## src/rtl/dpd_feature_extract.sv

```systemverilog
// dpd_feature_extract: per-sample |x| and |x|^3 extraction with a TAPS-deep
// memory delay line, producing the flattened feature vector that feeds both
// the first backbone layer and the dense path into the output layer.
// One sample is processed at a time: IDLE -> MAG -> SQRT (DATA_W cycles) ->
// CUBE -> OUT.
module dpd_feature_extract #(
   parameter int DATA_W = 14,
   parameter int TAPS   = 3,
   parameter int FEATS  = 4
) (
   input  logic                              clk,
   input  logic                              rst_n,
   input  logic                              in_valid,
   output logic                              in_ready,
   input  logic signed [DATA_W-1:0]          in_i,
   input  logic signed [DATA_W-1:0]          in_q,
   output logic                              out_valid,
   input  logic                              out_ready,
   output logic [TAPS*FEATS*DATA_W-1:0]      out_feat
);

   localparam int TAP_W  = FEATS * DATA_W;
   localparam int VEC_W  = TAPS * TAP_W;
   localparam int MAG_W  = 2 * DATA_W;          // |x|^2, frac 2*(DATA_W-1)
   localparam int REM_W  = DATA_W + 4;          // holds 4*rem+3 with rem <= 2*root
   localparam int PROD_W = 3 * DATA_W;          // root * mag2
   localparam int CNT_W  = $clog2(DATA_W);
   localparam logic [CNT_W-1:0] SQRT_LAST = CNT_W'(DATA_W - 1);
   localparam logic [PROD_W-1:0] SAT_MAX  = PROD_W'((1 << (DATA_W - 1)) - 1);

   typedef enum logic [2:0] {
      IDLE,
      MAG,
      SQRT,
      CUBE,
      OUT
   } state_t;

   state_t state_q, state_d;

   logic signed [DATA_W-1:0] i_p0, q_p0;
   logic [MAG_W-1:0]         mag2_p1;
   logic [MAG_W-1:0]         rad_p1;
   logic [REM_W-1:0]         rem_p1;
   logic [DATA_W-1:0]        root_p1;
   logic [CNT_W-1:0]         cnt_p1;

   // Clamp a non-negative magnitude to the largest positive Q1.(DATA_W-1) code.
   function automatic logic signed [DATA_W-1:0] sat_u(input logic [PROD_W-1:0] v);
      if (v > SAT_MAX) begin
         return SAT_MAX[DATA_W-1:0];
      end
      return v[DATA_W-1:0];
   endfunction

   // |x|^2 from the latched sample; (-full scale)^2 fits the signed square,
   // and the sum of two squares (max 2^(MAG_W-1)) fits MAG_W unsigned bits.
   logic signed [MAG_W-1:0] i_ext, q_ext, i_sq, q_sq;
   logic [MAG_W-1:0]        mag2_d;
   always_comb begin
      i_ext  = {{DATA_W{i_p0[DATA_W-1]}}, i_p0};
      q_ext  = {{DATA_W{q_p0[DATA_W-1]}}, q_p0};
      i_sq   = i_ext * i_ext;
      q_sq   = q_ext * q_ext;
      mag2_d = $unsigned(i_sq) + $unsigned(q_sq);
   end

   // One digit-by-digit square-root step: bring down two radicand bits and
   // try to subtract (4*root + 1).
   logic [REM_W-1:0]  rem_sh, trial, rem_d;
   logic [DATA_W-1:0] root_d;
   logic              take;
   always_comb begin
      rem_sh = (rem_p1 << 2) | REM_W'(rad_p1[MAG_W-1 -: 2]);
      trial  = (REM_W'(root_p1) << 2) | REM_W'(1);
      take   = (rem_sh >= trial);
      rem_d  = take ? (rem_sh - trial) : rem_sh;
      root_d = (root_p1 << 1) | DATA_W'(take);
   end

   // |x|^3 = root * mag2 with the extra fractional bits truncated, then the
   // new tap assembled in element order I, Q, |x|, |x|^3.
   logic [PROD_W-1:0]        prod, cube_sh;
   logic signed [DATA_W-1:0] mag_sat, cube_sat;
   logic [TAP_W-1:0]         new_tap;
   always_comb begin
      prod     = PROD_W'(root_p1) * PROD_W'(mag2_p1);
      cube_sh  = prod >> (MAG_W - 2);
      mag_sat  = sat_u(PROD_W'(root_p1));
      cube_sat = sat_u(cube_sh);
      new_tap  = {cube_sat, mag_sat, q_p0, i_p0};
   end

   // State register.
   always_ff @(posedge clk or negedge rst_n) begin
      if (!rst_n) begin
         state_q <= IDLE;
      end else begin
         state_q <= state_d;
      end
   end

   // Next state and handshake outputs; nothing here looks at out_ready
   // except the OUT exit, so in_ready never depends on it combinationally.
   always_comb begin
      state_d   = state_q;
      in_ready  = 1'b0;
      out_valid = 1'b0;
      unique case (state_q)
         IDLE: begin
            in_ready = 1'b1;
            if (in_valid) state_d = MAG;
         end
         MAG:  state_d = SQRT;
         SQRT: if (cnt_p1 == '0) state_d = CUBE;
         CUBE: state_d = OUT;
         OUT: begin
            out_valid = 1'b1;
            if (out_ready) state_d = IDLE;
         end
         default: state_d = IDLE;
      endcase
   end

   // Sample latch, square-root iteration and delay line; reset clears the
   // taps so warm-up vectors carry zeros for unfilled older taps.
   always_ff @(posedge clk or negedge rst_n) begin
      if (!rst_n) begin
         i_p0     <= '0;
         q_p0     <= '0;
         mag2_p1  <= '0;
         rad_p1   <= '0;
         rem_p1   <= '0;
         root_p1  <= '0;
         cnt_p1   <= '0;
         out_feat <= '0;
      end else begin
         unique case (state_q)
            IDLE: begin
               if (in_valid) begin
                  i_p0 <= in_i;
                  q_p0 <= in_q;
               end
            end
            MAG: begin
               mag2_p1 <= mag2_d;
               rad_p1  <= mag2_d;
               rem_p1  <= '0;
               root_p1 <= '0;
               cnt_p1  <= SQRT_LAST;
            end
            SQRT: begin
               rad_p1  <= rad_p1 << 2;
               rem_p1  <= rem_d;
               root_p1 <= root_d;
               if (cnt_p1 != '0) cnt_p1 <= cnt_p1 - 1'b1;
            end
            CUBE: begin
               out_feat <= {out_feat[VEC_W-TAP_W-1:0], new_tap};
            end
            default: ;
         endcase
      end
   end

endmodule

```

## config.mk

```make
export PLATFORM = ihp-sg13g2
export DESIGN_NAME = dpd_feature_extract
export DESIGN_NICKNAME = d
export VERILOG_FILES = /design/src/rtl/dpd_feature_extract.sv
export SDC_FILE = /design/constraint.sdc
export NUM_CORES = 2
export LEC_CHECK = 0
export BUFFER_PORTS_ARGS = -buffer_cell sg13g2_buf_2
export CAP_MARGIN = 20
export CORE_UTILIZATION = 55
export DETAILED_ROUTE_END_ITERATION = 8
export PLACE_DENSITY = 0.74
export SLEW_MARGIN = 10
export SYNTH_ARGS = -nofsm -noshare
export SYNTH_HDL_FRONTEND = slang
export SYNTH_SLANG_ARGS = --single-unit
```

## constraint.sdc

```tcl
create_clock -name clk -period 4 [get_ports clk]
set_input_delay 0.6 -clock clk [delete_from_list [all_inputs] [get_ports clk]]
set_output_delay 0.6 -clock clk [all_outputs]
set_load 0.03 [all_outputs]
```

# ---- After elaboration in Yosys (flattened, before gate mapping)
# Cells that the tools add are included.
dict set report totals {
  reg_bits 289
  elab_cells 53
  input_bits 32
  out_inout_bits 170
}
dict set report op_classes {
  n_lt_le_gt_ge 3
  n_bitwise 2
  n_mux 18
  add_sub_neg 3
  eq_ne 8
  reduce_logical 7
  n_mul 3
}
# cell count
set op_table {}
lappend op_table {{14-bit by 14-bit multiplier with 28-bit output} 2}
lappend op_table {{14-bit two-way mux} 4}
lappend op_table {{28-bit one-hot mux with 2 select lines} 1}
lappend op_table {{14-bit by 28-bit multiplier with 42-bit output} 1}
lappend op_table {{16-bit one-hot mux with 2 select lines} 1}
lappend op_table {{28-bit adder} 1}
lappend op_table {{14-bit one-hot mux with 2 select lines} 1}
lappend op_table {{18-bit by 16-bit >= comparator with 1-bit output} 1}
lappend op_table {{18-bit by 2-bit bitwise OR with 18-bit output} 1}
lappend op_table {{16-bit by 13-bit greater-than comparator with 1-bit output, second input constant} 1}
lappend op_table {{16-bit two-way mux} 1}
lappend op_table {{16-bit subtractor} 1}
lappend op_table {{3-bit one-hot mux with 5 select lines} 1}
lappend op_table {{14-bit by 13-bit greater-than comparator with 1-bit output, second input constant} 1}
lappend op_table {{14-bit by 1-bit bitwise OR with 14-bit output} 1}
lappend op_table {{3-bit two-way mux} 3}
lappend op_table {{2-bit != test, second input constant} 4}
lappend op_table {{4-bit one-hot mux with 2 select lines} 1}
lappend op_table {{3-bit by 2-bit equality test with 1-bit output, second input constant} 2}
lappend op_table {{4-bit zero test} 1}
lappend op_table {{1-bit two-way mux} 4}
lappend op_table {{4-bit two-way mux} 1}
lappend op_table {{2-bit AND reduction} 2}
lappend op_table {{4-bit nonzero test} 1}
lappend op_table {{other kinds (6)} 6}

# ---- Depth between registers and ports, before layout
dict set report depth {
  word_depth 4
  mapped_depth 41
  depth_no_buf 28
}

# ---- Worst setup path after synthesis
# Ideal clock, no wire load.
dict set report synth_timing {
  path_type {reg-to-reg}
  start {reg root_p1[6]}
  end {reg out_feat[52]}
  setup_time_ps 129
  required_time_ps 3871
  t_arrival_ps 4232
  slack_ps -361
  stages_incl_launch_ff 38
  synth_period_minus_slack_ps 4361
  path_buffers 9
  path_cell_list {dfrbpq_1 -> buf_8 -> buf_8 -> nand2_1 -> xnor2_1 -> xnor2_1 -> xnor2_1 -> buf_2 -> or3_1 -> buf_2 -> a21o_1 -> buf_2 -> a221oi_1 -> or4_1 -> buf_8 -> nor4_1 -> nor4_1 -> xnor2_1 -> [2 not listed] -> nand4_1 -> or4_1 -> a21oi_1 -> o21ai_1 -> a221oi_1 -> or4_1 -> a22oi_1 -> buf_2 -> o21ai_1 -> a22oi_1 -> o21ai_1 -> o21ai_1 -> a221oi_1 -> xor2_1 -> nor4_2 -> buf_4 -> buf_8 -> a22oi_1}
}
dict set report synth_via {
  elab_chain_cells 4
}
# item line_no
set synth_lines {}
lappend synth_lines {{start: declaration} 45} ;# logic [DATA_W-1:0] root_p1;
lappend synth_lines {{start signal: assignment} 155} ;# root_p1 <= root_d;
lappend synth_lines {{14-bit by 28-bit multiplier with 42-bit output *} 87} ;# prod = PROD_W'(root_p1) * PROD_W'(mag2_p1);
lappend synth_lines {{16-bit by 13-bit greater-than comparator with 1-bit output} 50} ;# if (v > SAT_MAX) begin
lappend synth_lines {{1-bit two-way mux} 50}
lappend synth_lines {{14-bit two-way mux *} 53} ;# return v[DATA_W-1:0];
lappend synth_lines {{end signal: assignment} 159} ;# out_feat <= {out_feat[VEC_W-TAP_W-1:0], new_tap};
lappend synth_lines {{end: declaration} 19} ;# output logic [TAPS*FEATS*DATA_W-1:0] out_feat
# Mark *: on every way between the ends. The rest lies on a longest branch, timed or not.
# A chain may end at the register's enable or synchronous reset.

# ---- Worst setup path after layout
dict set report layout_timing {
  start {reg root_p1[10]}
  end {reg out_feat[53]}
}
# Same word-level chain as after synthesis.

==> flow_results.xml <==
<?xml version="1.0" encoding="UTF-8"?>
<metrics>
  <group name="sta">
    <metric name="setup_violations" unit="">43</metric>
    <metric name="timing_max_transition_violations_final" unit="">0</metric>
    <metric name="totalNegativeSetupSlack" unit="ns">-37.51</metric>
    <metric name="report.final.hold_viol_count" unit="">0</metric>
    <metric name="rsz0062_at_grt" unit="">true</metric>
    <metric name="max_slew_margin" unit="%">79.6</metric>
    <metric name="finalCriticalPeriod" unit="ns">5.19</metric>
    <metric name="hold-worst-slack" unit="ns">0.296</metric>
    <metric name="max_slew.worst_pin.slew" unit="ns">0.512</metric>
    <metric name="max_clock_freq" unit="MHz">193</metric>
    <metric name="drv_fanout" unit="">0</metric>
    <metric name="layout_worst_path_cycle_share" unit="%">130</metric>
    <metric name="postLayoutSetupSlackWorst" unit="ns">-1.19</metric>
    <metric name="fin_skew" unit="ns">0.0147</metric>
  </group>
  <group name="critical_path">
    <metric name="cp.arrival" unit="ns">5.33</metric>
    <metric name="timing.critical_path.to_type" unit="">flop</metric>
    <metric name="cp.required" unit="ns">4.15</metric>
    <metric name="crit_path_max_fanout" unit="">6</metric>
    <metric name="regToRegStartpoint" unit="">root_p1[10]</metric>
    <metric name="critical_path_s_largest_stage_delay" unit="ns">0.26</metric>
    <metric name="critical_path_class" unit="">flop to flop</metric>
    <metric name="critical_path.slowest_cell" unit="">sg13g2_dfrbpq_1</metric>
    <metric name="worst_setup_path_start" unit="">root_p1[10]</metric>
    <metric name="setup.worst_path.start_class" unit="">flop</metric>
  </group>
  <group name="outcome">
    <metric name="failed_checks" unit="">setup timing</metric>
    <metric name="result_of_the_run" unit="">finished with violations</metric>
  </group>
  <group name="clock_tree">
    <metric name="clock_tree.buffer_depth" unit="">3</metric>
    <metric name="cts_h_tree_lvls" unit="">3</metric>
    <metric name="clk-insertion-delay-late" unit="ns">0.30</metric>
    <metric name="number_of_cts_inserted_buffers" unit="">45</metric>
    <metric name="clockRootBuffer" unit="">sg13g2_buf_16</metric>
    <metric name="clk_pin_slew" unit="ns">0.03</metric>
    <metric name="cts_num_sinks" unit="">283</metric>
    <metric name="cts_tree" unit="">done</metric>
  </group>
  <group name="yosys">
    <metric name="postSynth.topFlopCell" unit="">sg13g2_dfrbpq_1</metric>
    <metric name="post-synth-top-count-cell" unit="">sg13g2_nand2_1</metric>
    <metric name="synth_largest_type_area_fraction" unit="%">15.5</metric>
    <metric name="synth.cells.most_frequent" unit="">sg13g2_nand2_1 (1116), sg13g2_xnor2_1 (995), sg13g2_o21ai_1 (841), sg13g2_buf_1 (616), sg13g2_nor2_1 (497)</metric>
    <metric name="synth.lib_cells_used.distinct" unit="">46</metric>
    <metric name="post_synth_inst_count" unit="">7921</metric>
    <metric name="yosysWarningCount" unit="">1</metric>
    <metric name="synth_area" unit="um2">93400</metric>
    <metric name="synth_largest_area_cell" unit="">sg13g2_xnor2_1</metric>
    <metric name="largest_cells_by_area_after_synthesis" unit="">sg13g2_xnor2_1 (15%), sg13g2_dfrbpq_1 (15%), sg13g2_nand2_1 (8.7%)</metric>
    <metric name="synth-seq-cells" unit="">283</metric>
    <metric name="synth_sequential_area_ratio" unit="%">14.8</metric>
    <metric name="post_synth.cell_area_avg" unit="um2">11.8</metric>
  </group>
  <group name="route">
    <metric name="routed_wirelength" unit="mm">253</metric>
    <metric name="dr_total_vias" unit="">64153</metric>
    <metric name="mean_number_of_vias_per_cell" unit="">6.15</metric>
    <metric name="drt_iter0_markers" unit="">5452</metric>
    <metric name="metal3RoutedLength" unit="mm">101</metric>
    <metric name="detail_route.first_pass.iterations" unit="">5</metric>
    <metric name="wl_metal2" unit="mm">122</metric>
    <metric name="metal4WireLength" unit="mm">29.3</metric>
    <metric name="remaining_routing_drc_violations" unit="">0</metric>
    <metric name="routed_length_per_instance" unit="um">24.3</metric>
    <metric name="number_of_nets_still_failing_antenna_checks_after_routing" unit="">0</metric>
  </group>
  <group name="final_layout">
    <metric name="final_cell_count_no_fill" unit="">10438</metric>
    <metric name="antenna_cells" unit="">0</metric>
    <metric name="layout-area-overhead-vs-synth" unit="%">21.9</metric>
    <metric name="drive_above_1_share" unit="%">9.74</metric>
    <metric name="number_of_nets_in_the_finished_design" unit="">10465</metric>
    <metric name="fin_area" unit="um2">114000</metric>
  </group>
  <group name="floorplanning">
    <metric name="chipHeight" unit="um">447</metric>
    <metric name="coreArea" unit="um2">168000</metric>
    <metric name="die_area" unit="um2">200000</metric>
    <metric name="floorplan.initialDensity" unit="%">55.6</metric>
    <metric name="tap_cell_count" unit="">0</metric>
    <metric name="standard_cell_rows" unit="">108</metric>
    <metric name="top_level_ports" unit="">202</metric>
    <metric name="dieWidth" unit="um">447</metric>
  </group>
  <group name="global_route">
    <metric name="first_global_vias" unit="">58263</metric>
    <metric name="grt.total_usage" unit="%">15.6</metric>
    <metric name="grt_start_max_net_pins" unit="">9</metric>
    <metric name="grt_first_pass_wirelength" unit="mm">387</metric>
    <metric name="grt_remaining_overflow" unit="">0</metric>
    <metric name="antenna_violations_before_repair" unit="">1</metric>
  </group>
  <group name="worst_hold_path">
    <metric name="hp-class" unit="">flop to flop</metric>
    <metric name="timing.hold.worst.start" unit="">out_feat[16]</metric>
  </group>
  <group name="placement">
    <metric name="number_of_instances_in_the_placed_design" unit="">10031</metric>
    <metric name="port-buffer-count" unit="">195</metric>
    <metric name="place_congestion" unit="">0.546</metric>
    <metric name="final_hpwl_from_detailed_placement" unit="mm">203</metric>
    <metric name="postPlaceCellArea" unit="um2">108000</metric>
  </group>
  <group name="run">
    <metric name="timing.max_cap.violations" unit="">0</metric>
  </group>
</metrics>
logic make-up (layout without fill, tap and decap cells):
| logic type | count (synthesis) | count (layout) | share of synthesized area, % |
|---|---|---|---|
| other | 1 | 6 | 0.00777 |
| xor gates and xnor gates | 1348 | 1348 | 20.9 |
| AOI/OAI and AO/OA | 1871 | 1871 | 20.1 |
| DFF | 283 | 283 | 14.8 |
| muxes | 190 | 190 | 3.69 |
| buffers and inverters | 1282 | 3794 | 13.7 |
| and+or+nand+nor | 2946 | 2946 | 26.7 |
per-layer routing:
| layer | part of all wire [%] | vias up | track usage (%) |
|---|---|---|---|
| Metal1 | - | 31464 | - |
| Metal2 | 48 | 28593 | 39.5 |
| Metal3 | 40 | 4006 | 22.5 |
| Metal4 | 12 | 90 | 2.09 |
| Metal5 | 0.43 | - | 0.131 |
worst paths after layout:
path | end | slack [ns] | cells past startpoint
max | out_feat[53] | -1.19 | 34
min | out_feat[16] | 0.30 | 2
max reg2reg | out_feat[53] | -1.19 | 34
min reg2reg | out_feat[16] | 0.30 | 2
max in group asynchronous | out_feat[45] | 2.11 | 6
min in group asynchronous | mag2_p1[12] | 0.80 | 2
critical path: cells and delay by family, from the launching register on:
| kind | cells | cell delay (ns) |
|---|---|---|
| xor+xnor | 5 | 0.69 |
| compound gates | 12 | 1.68 |
| buf+inv | 6 | 0.67 |
| flops | 1 | 0.26 |
| simple gates | 11 | 1.73 |
layout by cell type (no fill, tap or decap), drive strengths merged, types with 40 or more instances in the layout:
| master | n |
|---|---|
| xor2 | 353 |
| nand2 | 1130 |
| mux2 | 190 |
| buf | 3567 |
| or2 | 145 |
| a21oi | 482 |
| nor3 | 125 |
| nor4 | 40 |
| dfrbpq | 283 |
| nor2b | 116 |
| a21o | 186 |
| xnor2 | 995 |
| nand4 | 146 |
| and2 | 195 |
| o21ai | 841 |
| inv | 227 |
| and3 | 42 |
| a221oi | 113 |
| nand2b | 187 |
| nor2 | 502 |
| nand3 | 200 |
| a22oi | 249 |
state kept, by name (all words and copies together) (netlist names):
signal	cells
state_q	3
q_p0	14
root_p1	14
out_feat	162
i_p0	14
cnt_p1	4
mag2_p1	28
rem_p1	16
rad_p1	28
layout make-up:
cell class | count | area, um2
Sequential cell | 283 | 13900
Inverter | 225 | 1250
Fill cell | 8496 | 54200
Timing Repair Buffer | 3517 | 29200
Clock inverter | 2 | 10.9
Tie cell | 6 | 43.5
Clock buffer | 50 | 2250
Multi-Input combinational cell | 6355 | 67300
per-stage QoR:
stage	setup WS, ns	util (%)
floorplan	-0.262	-
global placement	-0.792	64.1
detailed placement	-0.990	64.1
CTS	-0.926	67.2
global route	-1.52	67.8
finish	-1.19	67.8
what timing repair did:
| action | in CTS | in global routing |
|---|---|---|
| resized for setup | 195 | 97 |
| setup buffers | 280 | 183 |
| pin swaps | 268 | 186 |
| setup endpoints to repair | 44 | 61 |
| hold buffers | 0 | 0 |
Power is left out: the tool's default activity adds up to more than one toggle a clock period on the data nets, which glitch-free logic cannot reach.
